<file path="src/rtl/ifetch_if.sv">
// Fetch-stage bundle: PC register hookup, instruction-memory request/response,
// and the buffered {pc, instr} stream toward decode.
interface ifetch_if;
  logic [31:0] pc;
  logic        pc_load;
  logic        flush;
  logic        imem_req;
  logic [31:0] imem_addr;
  logic        imem_gnt;
  logic        imem_rvalid;
  logic [31:0] imem_rdata;
  logic        out_valid;
  logic [31:0] out_pc;
  logic [31:0] out_instr;
  logic        out_ready;

  modport slave (
    input  pc, flush, imem_gnt, imem_rvalid, imem_rdata, out_ready,
    output pc_load, imem_req, imem_addr, out_valid, out_pc, out_instr
  );

  modport master (
    output pc, flush, imem_gnt, imem_rvalid, imem_rdata, out_ready,
    input  pc_load, imem_req, imem_addr, out_valid, out_pc, out_instr
  );
endinterface

</file>
<file path="src/rtl/ifetch_unit.sv">
// Instruction fetch: one outstanding imem read per PC, results queued in a
// small FIFO toward decode; flush discards in-flight and buffered fetches.
//
//   state | meaning
//   IDLE  | free to issue a request when a FIFO slot is available
//   WAIT  | one request granted, awaiting its response
//   DROP  | flushed while waiting; discard the orphaned response
module ifetch_unit #(
  parameter int DEPTH = 2
) (
  input  logic     clk,
  input  logic     areset,
  ifetch_if.slave  bus
);

  localparam int AW = (DEPTH > 1) ? $clog2(DEPTH) : 1;
  localparam int CW = AW + 1;

  typedef enum logic [1:0] {IDLE, WAIT, DROP} state_t;

  state_t         state_q, state_d;
  logic           req;
  logic           issue;
  logic           push;
  logic           pop;
  logic [31:0]    req_pc_q;
  logic [AW-1:0]  wr_ptr_q, rd_ptr_q;
  logic [CW-1:0]  count_q;
  logic [31:0]    fifo_pc    [DEPTH];
  logic [31:0]    fifo_instr [DEPTH];

  always_ff @(posedge clk or negedge areset) begin
    if (!areset) state_q <= IDLE;
    else         state_q <= state_d;
  end

  always_comb begin
    state_d = state_q;
    req     = 1'b0;
    push    = 1'b0;
    case (state_q)
      IDLE: begin
        req = !bus.flush && (count_q != CW'(DEPTH));
        if (req && bus.imem_gnt) state_d = WAIT;
      end
      WAIT: begin
        if (bus.imem_rvalid) begin
          state_d = IDLE;
          push    = !bus.flush;
        end else if (bus.flush) begin
          state_d = DROP;
        end
      end
      DROP: begin
        if (bus.imem_rvalid) state_d = IDLE;
      end
      default: state_d = IDLE;
    endcase
  end

  // Outputs are forced quiet while reset is held, even though the FSM sits in IDLE.
  assign bus.imem_req  = areset && req;
  assign bus.imem_addr = bus.pc;
  assign issue         = bus.imem_req && bus.imem_gnt;
  assign bus.pc_load   = areset && (issue || bus.flush);

  always_ff @(posedge clk or negedge areset) begin
    if (!areset)    req_pc_q <= '0;
    else if (issue) req_pc_q <= bus.pc;
  end

  assign pop = bus.out_valid && bus.out_ready;

  always_ff @(posedge clk or negedge areset) begin
    if (!areset) begin
      wr_ptr_q <= '0;
      rd_ptr_q <= '0;
      count_q  <= '0;
    end else if (bus.flush) begin
      wr_ptr_q <= '0;
      rd_ptr_q <= '0;
      count_q  <= '0;
    end else begin
      if (push) wr_ptr_q <= wr_ptr_q + AW'(1);
      if (pop)  rd_ptr_q <= rd_ptr_q + AW'(1);
      case ({push, pop})
        2'b10:   count_q <= count_q + CW'(1);
        2'b01:   count_q <= count_q - CW'(1);
        default: count_q <= count_q;
      endcase
    end
  end

  always_ff @(posedge clk or negedge areset) begin
    if (!areset) begin
      for (int i = 0; i < DEPTH; i++) begin
        fifo_pc[i]    <= '0;
        fifo_instr[i] <= '0;
      end
    end else if (push && !bus.flush) begin
      fifo_pc[wr_ptr_q]    <= req_pc_q;
      fifo_instr[wr_ptr_q] <= bus.imem_rdata;
    end
  end

  assign bus.out_valid = (count_q != '0);
  assign bus.out_pc    = fifo_pc[rd_ptr_q];
  assign bus.out_instr = fifo_instr[rd_ptr_q];

endmodule

</file>
<file path="src/flat_wrapper.sv">
// flat-port wrapper written by rule: the top's interface ports become plain ports
module ifetch_unit_flat 
#(
  parameter int DEPTH = 2
)
  (clk, areset, bus_pc, bus_flush, bus_imem_gnt, bus_imem_rvalid, bus_imem_rdata, bus_out_ready, bus_pc_load, bus_imem_req, bus_imem_addr, bus_out_valid, bus_out_pc, bus_out_instr);
  ifetch_if bus_i ();
  input  logic clk;
  input  logic areset;
  input wire logic [$bits(bus_i.pc)-1:0] bus_pc;
  input wire logic [$bits(bus_i.flush)-1:0] bus_flush;
  input wire logic [$bits(bus_i.imem_gnt)-1:0] bus_imem_gnt;
  input wire logic [$bits(bus_i.imem_rvalid)-1:0] bus_imem_rvalid;
  input wire logic [$bits(bus_i.imem_rdata)-1:0] bus_imem_rdata;
  input wire logic [$bits(bus_i.out_ready)-1:0] bus_out_ready;
  output wire logic [$bits(bus_i.pc_load)-1:0] bus_pc_load;
  output wire logic [$bits(bus_i.imem_req)-1:0] bus_imem_req;
  output wire logic [$bits(bus_i.imem_addr)-1:0] bus_imem_addr;
  output wire logic [$bits(bus_i.out_valid)-1:0] bus_out_valid;
  output wire logic [$bits(bus_i.out_pc)-1:0] bus_out_pc;
  output wire logic [$bits(bus_i.out_instr)-1:0] bus_out_instr;
  assign bus_i.pc = bus_pc;
  assign bus_i.flush = bus_flush;
  assign bus_i.imem_gnt = bus_imem_gnt;
  assign bus_i.imem_rvalid = bus_imem_rvalid;
  assign bus_i.imem_rdata = bus_imem_rdata;
  assign bus_i.out_ready = bus_out_ready;
  assign bus_pc_load = bus_i.pc_load;
  assign bus_imem_req = bus_i.imem_req;
  assign bus_imem_addr = bus_i.imem_addr;
  assign bus_out_valid = bus_i.out_valid;
  assign bus_out_pc = bus_i.out_pc;
  assign bus_out_instr = bus_i.out_instr;
  ifetch_unit #(.DEPTH(DEPTH)) u_core (.clk(clk), .areset(areset), .bus(bus_i));
endmodule
</file>
<file path="config.mk">
export PLATFORM = ihp-sg13g2
export DESIGN_NAME = ifetch_unit_flat
export DESIGN_NICKNAME = d
export VERILOG_FILES = /design/src/rtl/ifetch_if.sv /design/src/rtl/ifetch_unit.sv /design/src/flat_wrapper.sv
export SDC_FILE = /design/constraint.sdc
export NUM_CORES = 1
export LEC_CHECK = 0
export BUFFER_PORTS_ARGS = -buffer_cell sg13g2_buf_2
export CORE_AREA = 22 22 269 149
export DETAILED_ROUTE_END_ITERATION = 16
export DIE_AREA = 0 0 291 171
export PLACE_DENSITY = 0.72
export SLEW_MARGIN = 10
export SYNTH_ARGS = -nofsm -noshare
export SYNTH_HDL_FRONTEND = slang
export SYNTH_SLANG_ARGS = --single-unit
export TNS_END_PERCENT = 1
</file>
<file path="constraint.sdc">
create_clock -name clk -period 1.3 [get_ports clk]
set_clock_uncertainty 0.05 [all_clocks]
set_input_delay 0.26 -clock clk [delete_from_list [all_inputs] [get_ports clk]]
set_output_delay 0.26 -clock clk [all_outputs]
set_load 0.01 [all_outputs]
</file>
# Word level (Yosys, flattened, before mapping)
# Cells that the tools add are included.
dict set report totals {
  ff_bits 166
  out_inout_bits 99
  wordCells 66
}
dict set report op_classes {
  n_mux 24
  n_bitwise 2
  n_reduce_logical 16
  eq_ne 8
  n_lt_le_gt_ge 3
  addsub 4
}
# op n
set op_table {}
lappend op_table {{two-way mux 32 bit} 7}
lappend op_table {{bitwise mux 64 bit} 2}
lappend op_table {{demux 32 bit (select 1 bit)} 1}
lappend op_table {{two-way mux 2 bit} 5}
lappend op_table {{logical AND 1 bit} 8}
lappend op_table {{two-way mux 1 bit} 7}
lappend op_table {{case mux 2 bit (3 select lines)} 1}
lappend op_table {{nonzero test 2 bit} 3}
lappend op_table {{== test 2 x 1 -> 1 bit (second input constant)} 2}
lappend op_table {{== test 2 bit (second input constant)} 2}
lappend op_table {{>= comparator 2 bit (second input constant)} 2}
lappend op_table {{inequality test 2 bit (second input constant)} 2}
lappend op_table {{inverter 1 -> 2 bit} 2}
lappend op_table {{case mux 2 bit (2 select lines)} 1}
lappend op_table {{inequality test 3 bit (second input constant)} 1}
lappend op_table {{AND reduction 3 bit} 1}
lappend op_table {{nonzero test 3 bit} 1}
lappend op_table {{adder 1 bit (second input constant)} 2}
lappend op_table {{adder 2 x 1 -> 2 bit (second input constant)} 1}
lappend op_table {{zero test 2 bit} 1}
lappend op_table {{less-than comparator 2 x 1 -> 1 bit (second input constant)} 1}
lappend op_table {{inequality test 2 x 1 -> 1 bit (second input constant)} 1}
lappend op_table {{subtractor 2 x 1 -> 2 bit (second input constant)} 1}
lappend op_table {{zero test 1 bit} 1}
lappend op_table {{logical OR 1 bit} 1}

# Logic depth before layout (Yosys ltp)
# Gate-level depths: netlist (run 1).
dict set report depth {
  ltp_word 7
  ltp_mapped 6
  ltp_nobuf 3
}

# Worst setup path after synthesis (run 1)
# OpenSTA, ideal clock, no wires.
dict set report synth_path {
  kind {in2reg}
  from {input port bus_imem_rvalid}
  to {register u_core.fifo_pc[0] in the netlist's numbering}
  arrival_time_ns 0.886
  path_stages 6
  required_ns 1.128
  slack_ns 0.242
  setup_ns 0.122
  cell_sequence {nand3b_1 buf_4 nor3_2 buf_8 buf_16 mux2_1}
}
dict set report synth_between {
  elab_chain_cells 3
}
# element line
set synth_lines {}
lappend synth_lines {{start: declaration} flat_wrapper.sv:13} ;# input wire logic [$bits(bus_i.imem_rvalid)-1:0] bus_imem_rvalid;
lappend synth_lines {{two-way mux 1 bit} ifetch_unit.sv:47} ;# if (bus.imem_rvalid) begin
lappend synth_lines {{two-way mux 1 bit} ifetch_unit.sv:41} ;# case (state_q)
lappend synth_lines {{logical AND 1 bit} ifetch_unit.sv:100} ;# end else if (push && !bus.flush) begin
lappend synth_lines {{end signal: indexed assignment} ifetch_unit.sv:101} ;# fifo_pc[wr_ptr_q] <= req_pc_q;
lappend synth_lines {{end: declaration} ifetch_unit.sv:29} ;# logic [31:0] fifo_pc [DEPTH];
# Every way passes these cells.
# A chain may end at the register's enable or synchronous reset.

# Final worst setup path (run 1)
dict set report layout_path {
  from {register u_core.rd_ptr_q}
  to {output port bus_out_pc[27]}
}
dict set report layout_between {
  elab_chain_cells 4
}
# element line
set layout_lines {}
lappend layout_lines {{start: declaration} ifetch_unit.sv:27} ;# logic [AW-1:0] wr_ptr_q, rd_ptr_q;
lappend layout_lines {{start signal: assignment} ifetch_unit.sv:85} ;# if (pop) rd_ptr_q <= rd_ptr_q + AW'(1);
lappend layout_lines {{inverter 1 -> 2 bit (implied by the code)} ifetch_unit.sv:107} ;# assign bus.out_pc = fifo_pc[rd_ptr_q];
lappend layout_lines {{two-way mux 32 bit (implied by the code) (3 in a row)} ifetch_unit.sv:107}
lappend layout_lines {{end: declaration} flat_wrapper.sv:20} ;# output wire logic [$bits(bus_i.out_pc)-1:0] bus_out_pc;
# Every way passes these cells. The select of a mux whose other input is x is not followed.

==> impl_metrics.toml, run 1 <==
[cts]
clock_tree.root_cell = "sg13g2_buf_8"
worst_skew_pair.late_latency_ns = 0.37
cts.htree.levels = 5
clock-sinks = 166
tritoncts_clock_tree = "done"
tritoncts.num_buffers = 49
hold_buffers = 0
cts.path.max_buffers = 3
cts.clk_slew.worst_paths_ns = 0.02

[setup_path]
cp_cell_sequence = "buf_16 -> buf_4 -> mux2_1 -> buf_2"
worst_reg_to_reg_cells = 10
timing.critical_path.from_type = "register"
cp_data_arrival_time_ns = 1.06
cp.depth = 4
setup.worst_path.end_class = "output pin"
critical_path_required_ns = 0.99
critical_path.max_fanout = 8
critical-path-slowest-cell = "sg13g2_dfrbpq_2"
crit_family = "buffers and inverters"
cp_slowest_stage_delay_ns = 0.22
worstSetupPathType = "register to output pin"
buffers_plus_inverters_on_the_worst_setup_path = 3

[die]
die-area_um2 = 49800
chipHeight_um = 171
num_tap_cells = 0
die-width_um = 291
std_cell_rows = 33
floorplan_core_area_um2 = 30800
start_util_pct = 44.1
floorplan.io_pins = 169

[timing]
period_needed_ns = 1.37
fin_ws_ns = -0.0715
finalCritPeriodShare_pct = 106
finalSetupViolCount = 61
tightestPinTransition_ns = 0.245
rsz0062_at_grt = "true"
finalHoldWorstSlack_ns = 0.0394
max_freq_mhz = 729
drv_fanout = 1
worst_slew_margin_rel_pct = 90.2
report.final.hold_viol_count = 0
final-max-slew-violation-count = 0

[routing]
wl_per_cell_um = 36.7
metal2_length_um = 13700
metal3_wirelength_um = 13200
avgViaCountPerCell = 6.13
vias = 4497
drt_iter0_markers = 148
remaining_drc_errors = 0
wl_metal4_um = 89
drt-total-wl_um = 27000
detail_route.first_pass.iterations = 4
detail-route-antenna-nets = 0

[synthesis]
netlist_top_cells_area = "sg13g2_dfrbpq_1 60%, sg13g2_mux2_1 30%, sg13g2_buf_16 4.0%"
synth.most_common_cell = "sg13g2_mux2_1"
synthTopCellsByCount = "225 x sg13g2_mux2_1, 166 x sg13g2_dfrbpq_1, 33 x sg13g2_buf_1"
syn_nets = 557
yosys_cell_types = 24
yosysSeqAreaShare_pct = 59.9
yosys_most_used_dff = "sg13g2_dfrbpq_1"
synth.yosys.warnings = 1
yosys_register_bits = 166
average_size_of_a_mapped_cell_um2 = 27.9
synth_area_leader_cell = "sg13g2_dfrbpq_1"
post-synth-top-area-fraction_pct = 59.9
synth_cells = 487
synthesis.area_um2 = 13600

[global_route]
initial_antenna_violation_count = 0
grt_max_degree = 17
via_count_of_the_first_global_routing_pass = 5210
grt_pass1_wl_um = 40200
gr-usage-all-layers_pct = 7.17
overflow = 0

[final_layout]
num_antenna_cells = 0
layout.nets = 800
final_cells = 734
area.growth.synth_to_final_pct = 23.7
post_route_cell_area_um2 = 16800
drive_above_1_share_pct = 37.2

[place]
dp_worst_setup_slack_ns = -0.00159
dp.cells = 671
dpl-instance-area_um2 = 14900
detailedPlacementHpwl_um = 20700
place.port_buffers = 168
routabilityCongestion = 0.560

[status]
outcome = "complete, but fails checks"
failed_checks = "fanout limit, setup timing"

[flow_run]
maxCapViolations = 0

[power_and_ir_drop]
power.density_cell_area_nw_per_um2 = 1030
leakagePower_nw = 1030
power_w = 0.0173
vdd.ir_drop.worst_v = 0.0107

[min_path]
worst_hold_path.num_cells = 2
timing.hold.worst.class = "primary input to register"
## cells in the final DEF (no fill, tap or decap)
master / Yosys / routed
sg13g2_a21oi_1: 3 / 3
sg13g2_a22oi_1: 1 / 1
sg13g2_and4_1: 1 / 1
sg13g2_buf_1: 33 / 39
sg13g2_buf_16: 12 / 21
sg13g2_buf_2: 7 / 184
sg13g2_buf_4: 3 / 9
sg13g2_buf_8: 5 / 48
sg13g2_dfrbpq_1: 166 / 161
sg13g2_dfrbpq_2: 0 / 5
sg13g2_inv_1: 1 / 7
sg13g2_mux2_1: 225 / 224
sg13g2_mux2_2: 0 / 1
sg13g2_nand2_1: 4 / 3
sg13g2_nand2_2: 0 / 1
sg13g2_nand2b_1: 2 / 2
sg13g2_nand3b_1: 2 / 2
sg13g2_nand4_1: 1 / 1
sg13g2_nor2_1: 7 / 6
sg13g2_nor2_2: 0 / 1
sg13g2_nor2b_1: 6 / 6
sg13g2_nor3_2: 2 / 3
sg13g2_nor4_1: 1 / 1
sg13g2_o21ai_1: 1 / 1
sg13g2_or2_1: 1 / 1
sg13g2_xnor2_1: 1 / 1
sg13g2_xor2_1: 1 / 1
## final timing paths
check,startpoint,end,slack [ns]
worst max-delay path,u_core.rd_ptr_q,bus_out_pc[27],-0.07
worst min-delay path,bus_imem_rdata[20],u_core.fifo_instr[52],0.04
worst max register to register,u_core.count_q[0],u_core.req_pc_q[3],0.05
min in group asynchronous,areset,u_core.fifo_pc[31],0.24
max in group asynchronous,areset,u_core.fifo_pc[44],0.51
worst min register to register,u_core.state_q[1],u_core.state_q[0],0.24
## sequential cells by signal (all words and copies together) (netlist names)
register           count
u_core.fifo_instr     64
u_core.req_pc_q       32
u_core.count_q         2
u_core.wr_ptr_q        1
u_core.rd_ptr_q        1
u_core.state_q         2
u_core.fifo_pc        64
## layout make-up
class | count | area [um^2]
Timing Repair Buffer | 252 | 2660
Inverter | 1 | 5.44
Sequential cell | 166 | 8140
Multi-Input combinational cell | 260 | 4440
Fill cell | 1531 | 14000
Clock buffer | 49 | 1500
Clock inverter | 6 | 32.7
## logic make-up (layout without fill, tap and decap cells)
family	after synthesis	in the layout	synth area share, %
AOI/OAI and AO/OA	5	5	0.347
xor gates and xnor gates	2	2	0.214
buffers and inverters	61	308	7.47
DFF	166	166	59.9
muxes	225	225	30.1
and+or+nand+nor	28	28	1.95
## where the power goes
| group | internal, W | switching (W) | total (W) |
|---|---|---|---|
| Clock | 0.00366 | 0.00167 | 0.00534 |
| Sequential | 0.00881 | 0.000533 | 0.00934 |
| Combinational | 0.00162 | 0.00103 | 0.00264 |
| Total | 0.0141 | 0.00323 | 0.0173 |
## stage by stage
| stage | utilization [%] | TNS [ns] |
|---|---|---|
| after CTS | 54.3 | -5.08 |
| after global routing | 54.5 | -6.41 |
| final | 54.5 | -2.31 |
| after detailed placement | 48.4 | -0.00232 |
| after global placement | 48.4 | -0.0116 |
| after floorplan | - | 0 |
## per-layer routing
metal | up-vias | track usage [%] | part of all wire (%)
Metal5 | - | 0 | 0
Metal4 | 0 | 0 | 0.33
Metal3 | 25 | 12.9 | 49
Metal2 | 2138 | 16.1 | 51
Metal1 | 2334 | - | -
## what timing repair did
item	4_1_cts	5_1_grt
gates resized for setup	28	12
setup buffers	7	1
setup endpoints to repair	65	89
pin swaps	1	1
No activity file was read; power rests on OpenSTA's default activity.
==> run 2: changes to the inputs <==
==> constraint.sdc (replaced) <==
create_clock -name clk -period 1.3 [get_ports clk]
set_clock_uncertainty 0.05 [all_clocks]
set_input_delay 0.325 -clock clk [delete_from_list [all_inputs] [get_ports clk]]
set_output_delay 0.325 -clock clk [all_outputs]
set_load 0.01 [all_outputs]
==> impl_metrics.toml, run 2 (synthesis results as in run 1) <==
[final_layout]
biggestRegsByFlops = "u_core.fifo_instr (64), u_core.fifo_pc (64), u_core.req_pc_q (32)"
layout.filler_cells = 1547
area.growth.synth_to_final_pct = 24.8
final_cell_mix = "225 x sg13g2_mux2_1, 182 x sg13g2_buf_2, 162 x sg13g2_dfrbpq_1, 63 x sg13g2_buf_8, 31 x sg13g2_buf_1"
post_route_cell_area_um2 = 16900
layout.nets = 803
drive_above_1_share_pct = 38.1
num_antenna_cells = 0
layout_commonest_cell = "sg13g2_mux2_1"
final_cells = 737

[place]
place.port_buffers = 168
detailedPlacementHpwl_um = 20200
routabilityCongestion = 0.563
dp.cells = 676
dpl-instance-area_um2 = 15100
dp_worst_setup_slack_ns = -0.0814

[die]
die-width_um = 291
die-area_um2 = 49800
floorplan_core_area_um2 = 30800
num_tap_cells = 0
start_util_pct = 44.1
std_cell_rows = 33
chipHeight_um = 171
floorplan.io_pins = 169

[power_and_ir_drop]
leakagePower_nw = 1020
vdd.ir_drop.worst_v = 0.00863
power.density_cell_area_nw_per_um2 = 1020

[global_route]
gr-usage-all-layers_pct = 7.02
via_count_of_the_first_global_routing_pass = 5261
initial_antenna_violation_count = 0
grt_pass1_wl_um = 39900
overflow = 0
grt_max_degree = 17

[timing]
drv_fanout = 1
max_freq_mhz = 695
finalSetupViolCount = 66
period_needed_ns = 1.44
finalCritPeriodShare_pct = 111
tightestPinTransition_ns = 0.236
fin_ws_ns = -0.138
rsz0062_at_grt = "true"
worst_slew_margin_rel_pct = 90.6
final-max-slew-violation-count = 0
report.final.hold_viol_count = 0

[setup_path]
reg2reg_slack_ns = 0.07
critical_path_required_ns = 0.93
setup.worst_path.end_class = "output pin"
worstSetupPathType = "register to output pin"
critical_path.max_fanout = 8
timing.critical_path.from_type = "register"
cp_data_arrival_time_ns = 1.06

[routing]
avgViaCountPerCell = 6.06
detail_route.first_pass.iterations = 4
drt-total-wl_um = 26500
drt_iter0_markers = 106
wl_per_cell_um = 35.9
detail-route-antenna-nets = 0
vias = 4463
remaining_drc_errors = 0

[cts]
cts.path.max_buffers = 3
clock-sinks = 166
tritoncts.num_buffers = 49
clock_tree.root_cell = "sg13g2_buf_8"
cts.htree.levels = 5
worst_skew_pair.late_latency_ns = 0.36
cts.clk_slew.worst_paths_ns = 0.03
tritoncts_clock_tree = "done"

[min_path]
timing.hold.worst.class = "primary input to register"

[status]
outcome = "complete, but fails checks"
failed_checks = "fanout limit, setup timing"

[flow_run]
maxCapViolations = 0
[run 2: cell count changes in the layout (fill, tap and decap cells not counted), sizes merged]
cell  change
buf       +3
[run 2: final timing paths]
kind / end / cells past startpoint / start
setup reg to reg: u_core.fifo_instr[32] / 5 / u_core.state_q[1]
hold / removal: u_core.req_pc_q[10] / 2 / bus_pc[10]
hold reg to reg: u_core.fifo_pc[34] / 1 / u_core.fifo_pc[34]
max in group asynchronous: u_core.fifo_pc[49] / 4 / areset
min in group asynchronous: u_core.fifo_instr[56] / 2 / areset
setup / recovery: bus_out_pc[14] / 4 / u_core.rd_ptr_q
[run 2: report_power, final]
group / switching, W / internal, W / total, W
clock: 0.00172 / 0.00366 / 0.00538
combinational: 0.00100 / 0.00162 / 0.00263
sequential: 0.000528 / 0.00880 / 0.00933
[run 2: layout make-up]
cell class	count	area, um^2	area share [%]
timing repair buffer	255	2820	16.6
clock buffer	49	1500	8.88
sequential	166	8140	48.1
multi-input combinational	260	4430	26.2
inverter	1	5.44	0.0321
clock inverter	6	32.7	0.193
[run 2: metrics by stage]
| stage | setup TNS (ns) | util [%] | power [W] | hold WS, ns |
|---|---|---|---|---|
| global route | -11.49 | 55.0 | 0.0180 | 0.0807 |
| global placement | -0.575 | 49.2 | 0.0119 | 0.228 |
| floorplan | 0 | - | 0.0107 | 0.209 |
| finish | -6.73 | 55.0 | 0.0173 | 0.110 |
| CTS | -9.21 | 54.9 | 0.0175 | 0.0790 |
| detailed placement | -3.28 | 49.2 | 0.0120 | 0.238 |
[run 2: timing repair]
item	CTS	global route
setup buffers	5	1
pin swaps	1	0
hold buffers	0	0
endpoints found under the setup margin	66	83
gates resized for setup	29	5
[run 2: critical path, cell delays in order, from the launching register on]
cell and delay (ns):
sg13g2_dfrbpq_2 0.22, sg13g2_buf_8 0.11, sg13g2_buf_16 0.08, sg13g2_mux2_1 0.18, sg13g2_buf_2 0.10
[run 2: routing by layer]
metal	vias up	track usage [%]	routed length, um
Metal2	2109	16.6	14300
Metal4	0	0.0179	50
Metal3	15	12.0	12100
Metal5	-	0	0
Metal1	2339	-	-
==> run 3: changes to the inputs <==
--- a/config.mk
+++ b/config.mk
@@ -6,10 +6,11 @@
 export NUM_CORES = 1
 export LEC_CHECK = 0
 export BUFFER_PORTS_ARGS = -buffer_cell sg13g2_buf_2
-export CORE_AREA = 22 22 269 149
+export CORE_AREA = 22 22 197 200
 export DETAILED_ROUTE_END_ITERATION = 16
-export DIE_AREA = 0 0 291 171
-export PLACE_DENSITY = 0.72
+export DIE_AREA = 0 0 219 222
+export PLACE_DENSITY = 0.71
+export RECOVER_POWER = 50
 export SLEW_MARGIN = 10
 export SYNTH_ARGS = -nofsm -noshare
 export SYNTH_HDL_FRONTEND = slang
==> impl_metrics.toml, run 3 (synthesis results as in run 1) <==
[status]
outcome = "complete, but fails checks"
failed_checks = "fanout limit, setup timing"

[cts]
tritoncts.num_buffers = 49
tritoncts_clock_tree = "done"
cts.path.max_buffers = 3
cts.clk_slew.worst_paths_ns = 0.03
clock_tree.root_cell = "sg13g2_buf_8"
clock-sinks = 166
worst_skew_pair.late_latency_ns = 0.37
cts.htree.levels = 5
hold_buffers = 0

[place]
place.port_buffers = 168
routabilityCongestion = 0.575
dp_worst_setup_slack_ns = -0.0964
detailedPlacementHpwl_um = 19200

[final_layout]
layout.area.seq_um2 = 8140
layout.nets = 809
combined_area_of_the_multi_input_logic_cells_um2 = 4440
layout_commonest_cell = "sg13g2_mux2_1"
num_antenna_cells = 0
layout.filler_cells = 1522
area.growth.synth_to_final_pct = 24.9
final_cell_mix = "225 x sg13g2_mux2_1, 161 x sg13g2_dfrbpq_1, 145 x sg13g2_buf_2, 82 x sg13g2_buf_1, 55 x sg13g2_buf_8"
drive_above_1_share_pct = 32.2
biggestRegsByFlops = "u_core.fifo_instr (64), u_core.fifo_pc (64), u_core.req_pc_q (32)"

[setup_path]
crit_top_cell = "sg13g2_buf_8"
buffers_plus_inverters_on_the_worst_setup_path = 3
reg2reg_from = "u_core.state_q[1]"
worstSetupPathType = "register to output pin"
cp.depth = 4
critical_path.max_fanout = 8
cp_slowest_stage_delay_ns = 0.22
reg2reg_slack_ns = 0.08
worst_reg_to_reg_cells = 5
cp_cell_sequence = "buf_8 -> buf_8 -> mux2_1 -> buf_2"
setup.worst_path.end_class = "output pin"
critical_path_required_ns = 0.93
cp_data_arrival_time_ns = 1.05
critical-path-slowest-cell = "sg13g2_dfrbpq_2"
regToRegEndpoint = "u_core.fifo_pc[52]"
timing.critical_path.from_type = "register"
crit_family = "buffers and inverters"

[timing]
rsz0062_at_grt = "true"
report.final.hold_viol_count = 0
fin_ws_ns = -0.121
tightestPinTransition_ns = 0.234
worst_slew_margin_rel_pct = 90.7
drv_fanout = 1
period_needed_ns = 1.42
max_freq_mhz = 704
finalSetupViolCount = 66
final-max-slew-violation-count = 0
setup-tns-final_ns = -5.88
finalCritPeriodShare_pct = 109

[global_route]
grt_pass1_wl_um = 38200
gr-usage-all-layers_pct = 7.04
via_count_of_the_first_global_routing_pass = 5175
overflow = 0
grt_max_degree = 17
initial_antenna_violation_count = 0

[die]
die-area_um2 = 48600
std_cell_rows = 46
floorplan_core_area_um2 = 30400
num_tap_cells = 0
die-width_um = 219
chipHeight_um = 222
floorplan.io_pins = 169
start_util_pct = 44.7

[routing]
wl_metal4_um = 142
drt_iter0_markers = 117
metal2_length_um = 13500
vias = 4485
avgViaCountPerCell = 6.04
detail_route.first_pass.iterations = 4
metal3_wirelength_um = 11400
wl_per_cell_um = 33.7
remaining_drc_errors = 0
drt-total-wl_um = 25000
detail-route-antenna-nets = 0

[power_and_ir_drop]
power.density_cell_area_nw_per_um2 = 1020
leakagePower_nw = 995
vdd.ir_drop.worst_v = 0.0105

[min_path]
whs_endpoint = "u_core.fifo_instr[19]"
timing.hold.worst.start = "bus_imem_rdata[19]"
worst_hold_path.num_cells = 2
timing.hold.worst.class = "primary input to register"

[flow_run]
maxCapViolations = 0
[run 3: cell count changes in the layout (fill, tap and decap cells not counted), sizes merged]
cell	delta
buf	+6
[run 3: per-stage QoR]
step                      total power [W]  std cells  cell area [um^2]  hold slack, ns  utilization, %
after global placement             0.0119        681             15200           0.229            50.1
after CTS                          0.0174        741             17000          0.0782            56.0
final                              0.0173        743             16900           0.102            55.8
after global routing               0.0179        743             16900          0.0707            55.8
after floorplan                    0.0107        487             13600           0.209               -
after detailed placement           0.0120        681             15200           0.248            50.1
[run 3: layout make-up]
| class | instances | area share [%] |
|---|---|---|
| Timing Repair Buffer | 261 | 16.6 |
| Multi-Input combinational cell | 260 | 26.2 |
| Clock inverter | 6 | 0.193 |
| Sequential cell | 166 | 48.0 |
| Clock buffer | 49 | 8.88 |
| Inverter | 1 | 0.0321 |
[run 3: metal layers]
layer	part of all wire (%)	track usage [%]
Metal4	0.57	0
Metal3	46	11.4
Metal2	54	17.4
Metal5	0	0
[run 3: timing repair]
action                                  4_1_cts  5_1_grt
gates resized for setup                      33        5
setup buffers                                 5        2
pin swaps                                     1        1
endpoints found under the setup margin       66       67
[run 3: how the worst max path moves through the flow]
stage	from	to
2_1_floorplan	bus_imem_gnt	bus_pc_load
3_3_place_gp	bus_flush	bus_pc_load
3_5_place_dp	bus_imem_rvalid	u_core.fifo_pc[48]
4_1_cts	u_core.rd_ptr_q	bus_out_instr[8]
5_1_grt	u_core.state_q[1]	bus_pc_load
6_report	u_core.rd_ptr_q	bus_out_pc[20]
[run 3: where the power goes]
group,internal [W],switching [W]
clock network,0.00366,0.00163
logic,0.00163,0.00100
registers,0.00881,0.000528
